--- src/rtl/karekok_hakem.sv ---
// karekok_hakem: round-robin arbiter/sequencer sharing one square-root unit
// between two requesters, with a bounded wait and timeout error reporting.
module karekok_hakem #(
  parameter int VERI_W      = 32,
  parameter int SONUC_W     = 64,
  parameter int ZAMAN_ASIMI = 64
) (
  input  logic               clk,
  input  logic               rst_n,
  input  logic               istek0_gecerli,
  input  logic [VERI_W-1:0]  istek0_sayi,
  output logic               istek0_kabul,
  output logic [SONUC_W-1:0] istek0_sonuc,
  output logic               istek0_sonuc_gecerli,
  output logic               istek0_hata,
  input  logic               istek1_gecerli,
  input  logic [VERI_W-1:0]  istek1_sayi,
  output logic               istek1_kabul,
  output logic [SONUC_W-1:0] istek1_sonuc,
  output logic               istek1_sonuc_gecerli,
  output logic               istek1_hata,
  output logic               birim_baslat,
  output logic [VERI_W-1:0]  birim_sayi,
  input  logic [SONUC_W-1:0] birim_sonuc,
  input  logic               birim_hazir,
  output logic               mesgul
);
  localparam int CW = $clog2(ZAMAN_ASIMI + 1);
  typedef enum logic [1:0] {BOSTA, BASLAT, BEKLE, YANIT} durum_t;
  durum_t durum, sonraki;
  logic sahip, isaretci, kazanan, istek_var, doldu, bitti;
  logic [CW-1:0] sayac;
  logic [VERI_W-1:0] sayi_r;
  logic [SONUC_W-1:0] sonuc_r [2];
  logic [1:0] hata_r;
  assign istek_var = istek0_gecerli || istek1_gecerli;
  assign kazanan = (istek0_gecerli && istek1_gecerli) ? isaretci : istek1_gecerli;
  assign doldu = sayac == CW'(ZAMAN_ASIMI);
  assign bitti = birim_hazir || doldu;
  always_comb begin
    sonraki = durum;
    case (durum)
      BOSTA:   sonraki = istek_var ? BASLAT : BOSTA;
      BASLAT:  sonraki = BEKLE;
      BEKLE:   sonraki = bitti ? YANIT : BEKLE;
      default: sonraki = BOSTA;
    endcase
  end
  always_ff @(posedge clk or negedge rst_n)
    if (!rst_n) durum <= BOSTA;
    else durum <= sonraki;
  always_ff @(posedge clk or negedge rst_n) begin
    if (!rst_n) begin
      sahip <= 1'b0;
      isaretci <= 1'b0;
      sayac <= '0;
      sayi_r <= '0;
      sonuc_r[0] <= '0;
      sonuc_r[1] <= '0;
      hata_r <= '0;
    end else begin
      if (durum == BOSTA && istek_var) begin
        sahip <= kazanan;
        isaretci <= ~kazanan;
        sayi_r <= kazanan ? istek1_sayi : istek0_sayi;
      end
      if (durum == BASLAT) sayac <= '0;
      else if (durum == BEKLE && !doldu) sayac <= sayac + CW'(1);
      // a ready seen on the timeout edge still wins over the timeout
      if (durum == BEKLE && bitti) begin
        sonuc_r[sahip] <= birim_hazir ? birim_sonuc : '0;
        hata_r[sahip] <= !birim_hazir;
      end
    end
  end
  assign birim_baslat = durum == BASLAT;
  assign istek0_kabul = birim_baslat && !sahip;
  assign istek1_kabul = birim_baslat && sahip;
  assign istek0_sonuc_gecerli = durum == YANIT && !sahip;
  assign istek1_sonuc_gecerli = durum == YANIT && sahip;
  assign istek0_sonuc = sonuc_r[0];
  assign istek1_sonuc = sonuc_r[1];
  assign istek0_hata = hata_r[0];
  assign istek1_hata = hata_r[1];
  assign birim_sayi = sayi_r;
  assign mesgul = durum != BOSTA;
endmodule
--- config.mk ---
export PLATFORM = ihp-sg13g2
export DESIGN_NAME = karekok_hakem
export DESIGN_NICKNAME = d
export VERILOG_FILES = /design/src/rtl/karekok_hakem.sv
export SDC_FILE = /design/constraint.sdc
export NUM_CORES = 1
export LEC_CHECK = 0
export ABC_CLOCK_PERIOD_IN_PS = 1900
export BUFFER_PORTS_ARGS = -buffer_cell sg13g2_buf_4
export CAP_MARGIN = 10
export CORE_ASPECT_RATIO = 1.25
export CORE_MARGIN = 18
export CORE_UTILIZATION = 40
export CTS_CLUSTER_SIZE = 8
export DETAILED_ROUTE_END_ITERATION = 8
export HOLD_SLACK_MARGIN = 0.05
export PLACE_DENSITY = 0.67
export SYNTH_ARGS = -nofsm -noshare
export SYNTH_HDL_FRONTEND = slang
export SYNTH_SLANG_ARGS = --single-unit
--- constraint.sdc ---
create_clock -name clk -period 1.9 [get_ports clk]
set_clock_uncertainty 0.1 [all_clocks]
set_input_delay 0.38 -clock clk [delete_from_list [all_inputs] [get_ports clk]]
set_output_delay 0.38 -clock clk [all_outputs]
set_load 0.05 [all_outputs]
==> impl_metrics.csv, run 1 <==
group,metric,value,unit
status,outcome,"finished, violations left",
status,violations,"fanout limit",
logic_synthesis,synth_top_area_cell,"dfrbpq_1",
grt,grt_overflow,0,
clock_network,post-cts-setup-buffers,0,
critical_path,path_buf_inv,2,
cells_and_area,syn_to_final_growth,43.3,%
timing,fin_crit_sh,0.835,
critical_path,path_max_fanout,8,
worst_hold_path,hp-class,"primary input to flop",
critical_path,crit_family,"buffers and inverters",
drt,avgRoutedWirePerCell,31.2,um
critical_path,worst_path_max_delay_cell,"dfrbpq_1",
drt,routed_via_density,5.67,
drt,route.detailed.drc,0,
clock_network,cts_resized,0,
clock_network,clock_path_buffers,3,
cells_and_area,multi_input_area,0.00424,mm2
critical_path,cp_cell_sequence,"inv_1 -> nand2_1 -> nor2_1 -> buf_4",
critical_path,crit_cells,4,
timing,hold_viol,0,
floorplan,dieArea,0.0487,mm2
floorplan,start_util,0.405,
power,worst_ir_drop_vdd,12.8,mV
clock_network,clock_latency,0.37,ns
critical_path,slowest_delay,0.20,ns
power,powerDensity,921,mW/mm2
floorplan,fp.coreArea,0.0336,mm2
cells_and_area,fin_util,0.581,
drt,vias,6047,
placement,io_buffers,300,
cells_and_area,fillers,1723,
logic_synthesis,syn_area_per_cell,20.9,um2
logic_synthesis,yosysWarnings,1,
timing,setup_viol,0,
placement,gp_congestion,0.635,
timing,rsz0062_at_grt,"no",
clock_network,clk_pin_slew,0.03,ns
grt,grt_pass1_wl,50.0,mm
drt,wl_metal4,501,um
drt,route.metal3.wl,15.6,mm
floorplan,fp-row-count,54,
cells_and_area,seq_area,0.00848,mm2
floorplan,ios,301,
timing,worst_slew_pin_slew,0.271,ns
logic_synthesis,netlist_area,0.0136,mm2
worst_hold_path,min_path_cells,3,
logic_synthesis,synth_area_leaders,"dfrbpq_1, a21o_1, and2_1",
clock_network,hold_buffers,0,
timing,clock.fmax,630,MHz
logic_synthesis,post-synth-top-area-fraction,0.622,
flow_run,drv_cap,0,
timing,slew_headroom,0.892,
logic_synthesis,syn_nets,784,
clock_network,cts_root_buffer,"buf_8",
clock_network,cts-htree-levels,5,
drt,wirelength,33.3,mm
drt,drtPass1Iterations,4,
grt,grt_max_degree,17,
critical_path,cp.arrival,1.11,ns
drt,drtAntennaViolNets,0,
critical_path,reg2reg_depth,6,
grt,antenna_found_initial,0,
grt,grt_pass1_vias,6690,
power,leakagePower,1060,nW
clock_network,cts_buffers,49,
critical_path,worstSetupPathType,"flop to output port",
clock_network,cts.sinks,173,
timing,tns,0,ns
placement,hpwl,27.3,mm
logic_synthesis,ys_ff_latch,173,
logic_synthesis,synth_cell_types,22,
clock_network,cts_tree,"done",
floorplan,taps,0,
cells_and_area,nets,1188,
cells_and_area,drive_above_1_share,0.345,
floorplan,die_y,242,um
critical_path,crit_required,1.42,ns
grt,grt_use_total,0.0908,
drt,drt_iter0_markers,282,
logic_synthesis,synth_cells,651,
floorplan,die_w,201,um
critical_path,end_kind,"output port",
timing,period_needed,1.59,ns
critical_path,worst_setup_path_start_kind,"flop",
timing,slew_viol_final,0,
cells_and_area,diodes,0,
drt,routedLengthmetal2,17.2,mm
timing,drv_fanout,1,
logic_synthesis,ys_seq_area_frac,0.622,
==> per-layer routing <==
layer,up-vias,part of all wire,track usage
Metal1,3170,-,-
Metal2,2815,0.52,0.218
Metal3,62,0.47,0.151
Metal4,0,0.015,0.000981
Metal5,-,0,0
==> worst paths after layout <==
path | start | end | slack (ns)
worst max-delay path | durum[1] | istek0_kabul | 0.31
worst min-delay path | istek1_sayi[13] | birim_sayi[13] | 0.11
worst max register to register | sayac[1] | istek1_sonuc[41] | 0.40
worst min register to register | birim_sayi[16] | birim_sayi[16] | 0.18
max in group asynchronous | rst_n | sayac[0] | 1.02
min in group asynchronous | rst_n | istek1_sonuc[20] | 0.22
==> through the flow <==
| step | total power, W | hold slack (ns) | worst slack, ns | area, um2 | cells |
|---|---|---|---|---|---|
| final | 0.0180 | 0.115 | 0.313 | 19500 | 1066 |
| after global routing | 0.0187 | 0.0814 | 0.180 | 19500 | 1066 |
| after CTS | 0.0181 | 0.0911 | 0.270 | 19500 | 1066 |
| after detailed placement | 0.0144 | 0.177 | 0.384 | 18000 | 1004 |
| after global placement | 0.0143 | 0.172 | 0.423 | 18000 | 1004 |
| after floorplan | 0.0118 | 0.194 | 0.551 | 13600 | 651 |
==> worst reg2reg max path, stage delays in order (launching register included) <==
cell,delay (ns)
dfrbpq_1,0.25
nor3_2,0.07
and4_1,0.15
o21ai_1,0.26
buf_2,0.21
buf_1,0.20
a21o_1,0.15
==> placed cells by master, fill, tap and decap left out <==
| master | count |
|---|---|
| buf_4 | 304 |
| dfrbpq_1 | 173 |
| a21o_1 | 131 |
| and2_1 | 129 |
| buf_1 | 86 |
| nand2_1 | 72 |
| buf_8 | 36 |
| a22oi_1 | 35 |
| inv_1 | 22 |
| buf_16 | 16 |
| o21ai_1 | 12 |
| nor2_1 | 11 |
| buf_2 | 9 |
| nand3_1 | 7 |
| a21oi_1 | 6 |
| nor3_1 | 4 |
| nor3_2 | 3 |
| and4_1 | 2 |
| nand2b_1 | 2 |
| nor2b_1 | 2 |
| and3_1 | 2 |
| or3_1 | 1 |
| nor4_1 | 1 |
==> where the power goes <==
group	internal (W)	switching, W
sequential	0.00717	0.000597
clock	0.00252	0.00118
combinational	0.00253	0.00400
==> kinds of logic after synthesis <==
logic type / after synthesis / synth area share
and+or+nand+nor: 236 / 0.149
buffers and inverters: 58 / 0.0666
AOI/OAI and AO/OA: 184 / 0.162
DFF: 173 / 0.622
==> Yosys cell counts <==
library cell / count
nor2b_1: 2
or3_1: 1
o21ai_1: 12
buf_4: 5
buf_2: 14
and4_1: 2
a22oi_1: 35
nor4_1: 1
and2_1: 129
a21oi_1: 6
and3_1: 2
dfrbpq_1: 173
nand2_1: 72
nor2_1: 11
buf_1: 3
buf_8: 27
a21o_1: 131
nor3_2: 3
nand2b_1: 2
nand3_1: 7
nor3_1: 4
inv_1: 9
==> layout make-up <==
cell class / count / share of cell area
inverter: 9 / 0.00251
sequential: 173 / 0.434
multi-input combinational: 420 / 0.217
clock inverter: 13 / 0.00362
clock buffer: 49 / 0.0770
timing repair buffer: 402 / 0.266
==> state kept, by name, summed over array words and instances, names as in the netlist <==
register and cells:
istek0_sonuc 64, sayac 7, hata_r 2, istek1_sonuc 64, isaretci 1, sahip 1, birim_sayi 32, durum 2
(Power assumes the default switching activity.)
==> run 2, diff against run 1 <==
ABC_CLOCK_PERIOD_IN_PS = 1600   (was 1900)
clock period = 1.6 ns   (was 1.9 ns; I/O delays follow)
==> impl_metrics.csv, run 2 (same netlist as run 1, synthesis figures left out) <==
group,metric,value,unit
status,outcome,"finished, violations left",
status,violations,"fanout limit",
placement,hpwl,27.5,mm
timing,tns,0,ns
critical_path,path_max_fanout,8,
clock_network,post-cts-setup-buffers,0,
grt,grt_pass1_wl,51.1,mm
critical_path,worst_path_max_delay_cell,"dlygate4sd3_1",
floorplan,die_w,201,um
clock_network,cts-htree-levels,5,
timing,clock.fmax,672,MHz
floorplan,dieArea,0.0487,mm2
cells_and_area,final_common_cell,"buf_4",
timing,hold_viol,0,
critical_path,path_buf_inv,2,
placement,io_buffers,300,
clock_network,cts_root_buffer,"buf_8",
cells_and_area,fillers,1621,
power,worst_ir_drop_vdd,13.7,mV
cells_and_area,nets,1252,
clock_network,clock_path_buffers,3,
critical_path,end_kind,"flop",
grt,grt_max_degree,17,
drt,drtPass1Iterations,4,
drt,routed_via_density,5.65,
timing,period_needed,1.49,ns
drt,drt_iter0_markers,305,
worst_hold_path,hp-class,"primary input to flop",
grt,grt_pass1_vias,6868,
clock_network,clock_latency,0.37,ns
clock_network,cts.sinks,173,
critical_path,cp_cell_sequence,"nor2_2 -> and3_2 -> buf_1 -> a22oi_1 -> dlygate4sd3_1 -> nand2_1",
power,powerDensity,1050,mW/mm2
clock_network,clk_pin_slew,0.03,ns
drt,avgRoutedWirePerCell,31.0,um
critical_path,slowest_delay,0.39,ns
clock_network,cts_buffers,49,
cells_and_area,final_cell_mix,"buf_4, dfrbpq_1, a21o_1, and2_1, buf_1",
placement,gp_congestion,0.624,
placement,dp.cells,1009,
drt,wirelength,35.0,mm
timing,setup_viol,0,
timing,worst_slew_pin_slew,0.236,ns
timing,slew_viol_final,0,
critical_path,worstSetupPathType,"flop to flop",
critical_path,cp.arrival,1.64,ns
critical_path,worst_setup_path_start_kind,"flop",
critical_path,crit_family,"buffers and inverters",
grt,grt_overflow,0,
grt,antenna_found_initial,0,
timing,drv_fanout,1,
floorplan,fp.coreArea,0.0336,mm2
cells_and_area,diodes,0,
grt,grt_use_total,0.0928,
floorplan,die_y,242,um
floorplan,fp-row-count,54,
floorplan,taps,0,
drt,drtAntennaViolNets,0,
cells_and_area,stdcell_count,1130,
floorplan,ios,301,
drt,vias,6385,
critical_path,crit_required,1.75,ns
timing,slew_headroom,0.906,
timing,rsz0062_at_grt,"no",
clock_network,cts_tree,"done",
cells_and_area,drive_above_1_share,0.337,
flow_run,drv_cap,0,
cells_and_area,syn_to_final_growth,50.9,%
timing,fin_crit_sh,0.931,
floorplan,start_util,0.405,
drt,route.detailed.drc,0,
power,leakagePower,1030,nW
-- run 2: cell count changes in the layout (fill, tap and decap cells not counted), sizes merged --
cell,change
buf,+5
dlygate4sd3,+59
-- run 2: final cells by class --
class | instances | area [um2] | area share
inverters | 9 | 49.0 | 0.00238
clock inverters | 13 | 70.8 | 0.00344
clock buffers | 49 | 1500 | 0.0732
multi-input cells | 420 | 4250 | 0.207
flip-flops and latches | 173 | 8480 | 0.412
repair buffers | 466 | 6210 | 0.302
-- run 2: worst min-delay path: cells and delay by family --
| kind | cells | cell delay (ns) |
|---|---|---|
| buffers and inverters | 1 | 0.06 |
| AO/OA/AOI/OAI | 1 | 0.06 |
| AND/OR/NAND/NOR | 1 | 0.04 |
-- run 2: final timing paths --
kind	slack, ns	to	depth (start not counted)	from
hold / removal	0.07	birim_sayi[16]	3	istek1_sayi[16]
min in group asynchronous	0.12	istek1_sonuc[20]	2	rst_n
setup reg to reg	0.11	birim_sayi[1]	6	durum[0]
hold reg to reg	0.18	birim_sayi[16]	2	birim_sayi[16]
max in group asynchronous	0.82	istek0_sonuc[8]	3	rst_n
setup / recovery	0.11	birim_sayi[1]	6	durum[0]
-- run 2: stage by stage --
stage | util | setup slack [ns] | instance area (um2) | total power, W | hold slack (ns)
finish | 0.612 | 0.111 | 20600 | 0.0216 | 0.0711
global route | 0.612 | 0.0264 | 20600 | 0.0224 | 0.0501
CTS | 0.603 | 0.0175 | 20300 | 0.0216 | 0.0506
detailed placement | 0.536 | 0.148 | 18000 | 0.0171 | 0.177
global placement | 0.536 | 0.207 | 18000 | 0.0170 | 0.173
floorplan | - | 0.311 | 13600 | 0.0140 | 0.194
-- run 2: where the power goes --
| part | switching, W | internal (W) |
|---|---|---|
| sequential | 0.000710 | 0.00852 |
| clock | 0.00140 | 0.00299 |
| combinational | 0.00482 | 0.00312 |
| total | 0.00693 | 0.0146 |
-- run 2: repair_timing --
action                                  CTS  global route
endpoints found under the setup margin    0             7
gates resized for setup                   0             7
hold endpoints to repair                 54            19
hold buffers                             41            18
-- run 2: layer usage --
layer / vias to the layer above / track usage / part of all wire / routed length, um
Metal1: 3285 / - / - / -
Metal2: 2977 / 0.224 / 0.52 / 18300
Metal3: 123 / 0.153 / 0.46 / 16000
Metal4: 0 / 0.000178 / 0.020 / 701
Metal5: - / 0 / 0 / 0
==> run 3, diff against run 2 <==
BUFFER_PORTS_ARGS = -buffer_cell sg13g2_buf_2   (was -buffer_cell sg13g2_buf_4)
==> impl_metrics.csv, run 3 (same netlist as run 1, synthesis figures left out) <==
group,metric,value,unit
status,outcome,"finished, violations left",
status,violations,"fanout limit",
cells_and_area,final_area,0.0189,mm2
timing,slew_viol_final,0,
critical_path,reg2reg_slack,0.11,ns
critical_path,slowest_delay,0.40,ns
floorplan,taps,0,
clock_network,cts.sinks,173,
cells_and_area,nets,1247,
grt,grt_use_total,0.0927,
power,worst_ir_drop_vdd,9.34,mV
critical_path,worstSetupPathType,"flop to flop",
cells_and_area,multi_input_area,0.00425,mm2
worst_hold_path,hp-class,"primary input to flop",
floorplan,fp-row-count,54,
worst_hold_path,min_path_cells,3,
grt,grt_overflow,0,
critical_path,crit_start,"durum[0]",
cells_and_area,fillers,1744,
critical_path,crit_required,1.75,ns
floorplan,fp.coreArea,0.0336,mm2
drt,avgRoutedWirePerCell,31.0,um
timing,rsz0062_at_grt,"no",
timing,setup_ws,0.106,ns
grt,antenna_found_initial,0,
timing,worst_slew_pin_slew,0.243,ns
flow_run,drv_cap,0,
clock_network,cts_root_buffer,"buf_8",
timing,setup_viol,0,
timing,clock.fmax,670,MHz
cells_and_area,seq_area,0.00848,mm2
drt,vias,6436,
drt,drt_iter0_markers,369,
timing,drv_fanout,1,
critical_path,path_max_fanout,7,
worst_hold_path,worstHoldStart,"istek1_sayi[26]",
placement,io_buffers,300,
cells_and_area,diodes,0,
clock_network,cts_tree,"done",
placement,dp.cells,1008,
timing,slew_headroom,0.903,
clock_network,clk_pin_slew,0.03,ns
cells_and_area,stdcell_count,1125,
drt,routed_via_density,5.72,
clock_network,clock_path_buffers,3,
critical_path,worstReg2RegStart,"durum[0]",
clock_network,cts-htree-levels,5,
critical_path,reg2reg_depth,6,
placement,placed_cell_area,0.0164,mm2
floorplan,ios,301,
placement,hpwl,26.2,mm
power,leakagePower,1080,nW
critical_path,end_kind,"flop",
grt,grt_pass1_vias,6820,
floorplan,start_util,0.405,
grt,grt_pass1_wl,51.3,mm
timing,tns,0,ns
power,powerDensity,1100,mW/mm2
cells_and_area,final_common_cell,"buf_2",
floorplan,die_w,201,um
drt,route.detailed.drc,0,
cells_and_area,syn_to_final_growth,38.5,%
clock_network,cts_buffers,49,
drt,route.metal3.wl,15.8,mm
critical_path,worst_setup_path_start_kind,"flop",
worst_hold_path,hold_end,"birim_sayi[26]",
placement,gp_congestion,0.631,
clock_network,clock_latency,0.37,ns
critical_path,cp_cell_sequence,"nor2_2 -> and3_2 -> buf_1 -> a22oi_1 -> dlygate4sd3_1 -> nand2_1",
placement,post-place-ws,0.0911,ns
timing,fin_crit_sh,0.933,
drt,drtPass1Iterations,5,
timing,period_needed,1.49,ns
floorplan,dieArea,0.0487,mm2
critical_path,worst_path_max_delay_cell,"dlygate4sd3_1",
grt,grt_max_degree,17,
critical_path,cp.arrival,1.64,ns
drt,wl_metal4,1.00,mm
timing,hold_viol,0,
floorplan,die_y,242,um
cells_and_area,drive_above_1_share,0.336,
cells_and_area,final_cell_mix,"buf_2, dfrbpq_1, a21o_1, and2_1, buf_1",
drt,wirelength,34.9,mm
critical_path,r2r-end,"birim_sayi[27]",
drt,drtAntennaViolNets,0,
drt,routedLengthmetal2,18.1,mm
==> run 3: changes by cell type in the layout (fill, tap and decap cells not counted), sizes merged <==
cell         change
dlygate4sd3      -5
==> run 3: through the flow <==
stage | util | power, W | hold slack (ns)
after floorplan | - | 0.0140 | 0.194
after global placement | 0.487 | 0.0161 | 0.169
after detailed placement | 0.487 | 0.0162 | 0.175
after CTS | 0.559 | 0.0208 | 0.0502
after global routing | 0.562 | 0.0215 | 0.0510
final | 0.562 | 0.0207 | 0.0632
==> run 3: layout make-up <==
type                       instances  area share
timing repair buffer             461       0.239
multi-input combinational        420       0.225
clock inverter                    13     0.00375
inverter                           9     0.00288
sequential                       173       0.449
clock buffer                      49      0.0797
==> run 3: critical path, delay by kind of cell (launching register included) <==
family	cells	cell delay (ns)
buf+inv	2	0.56
simple gates	3	0.39
flops	1	0.21
compound gates	1	0.12
==> run 3: worst max path at each step <==
stage	slack [ns]	depth (start not counted)	end
after floorplan	0.31	4	istek0_kabul
after CTS	0.02	5	istek0_kabul
after global routing	0.01	6	istek0_sonuc[18]
after global placement	0.17	6	istek0_sonuc[0]
after detailed placement	0.09	6	istek0_sonuc[0]
final	0.11	6	birim_sayi[27]
==> run 3: where the power goes <==
part           switching, W  total [W]  internal, W
Sequential         0.000684    0.00920      0.00852
Clock               0.00142    0.00441      0.00299
Combinational       0.00475    0.00714      0.00239
==> run 3: timing repair <==
action                                  4_1_cts  5_1_grt
pin swaps                                     0        2
endpoints found under the hold margin        29        2
endpoints found under the setup margin        3       27
resized for setup                             2       12
hold buffers                                 51        3
setup buffers                                 0        1
==> run 3: per-layer routing <==
| layer | vias to the layer above | GRT usage | share of wire |
|---|---|---|---|
| Metal1 | 3279 | - | - |
| Metal2 | 3006 | 0.225 | 0.52 |
| Metal3 | 149 | 0.149 | 0.45 |
| Metal4 | 2 | 0.00393 | 0.029 |
| Metal5 | - | 0 | 0.00017 |
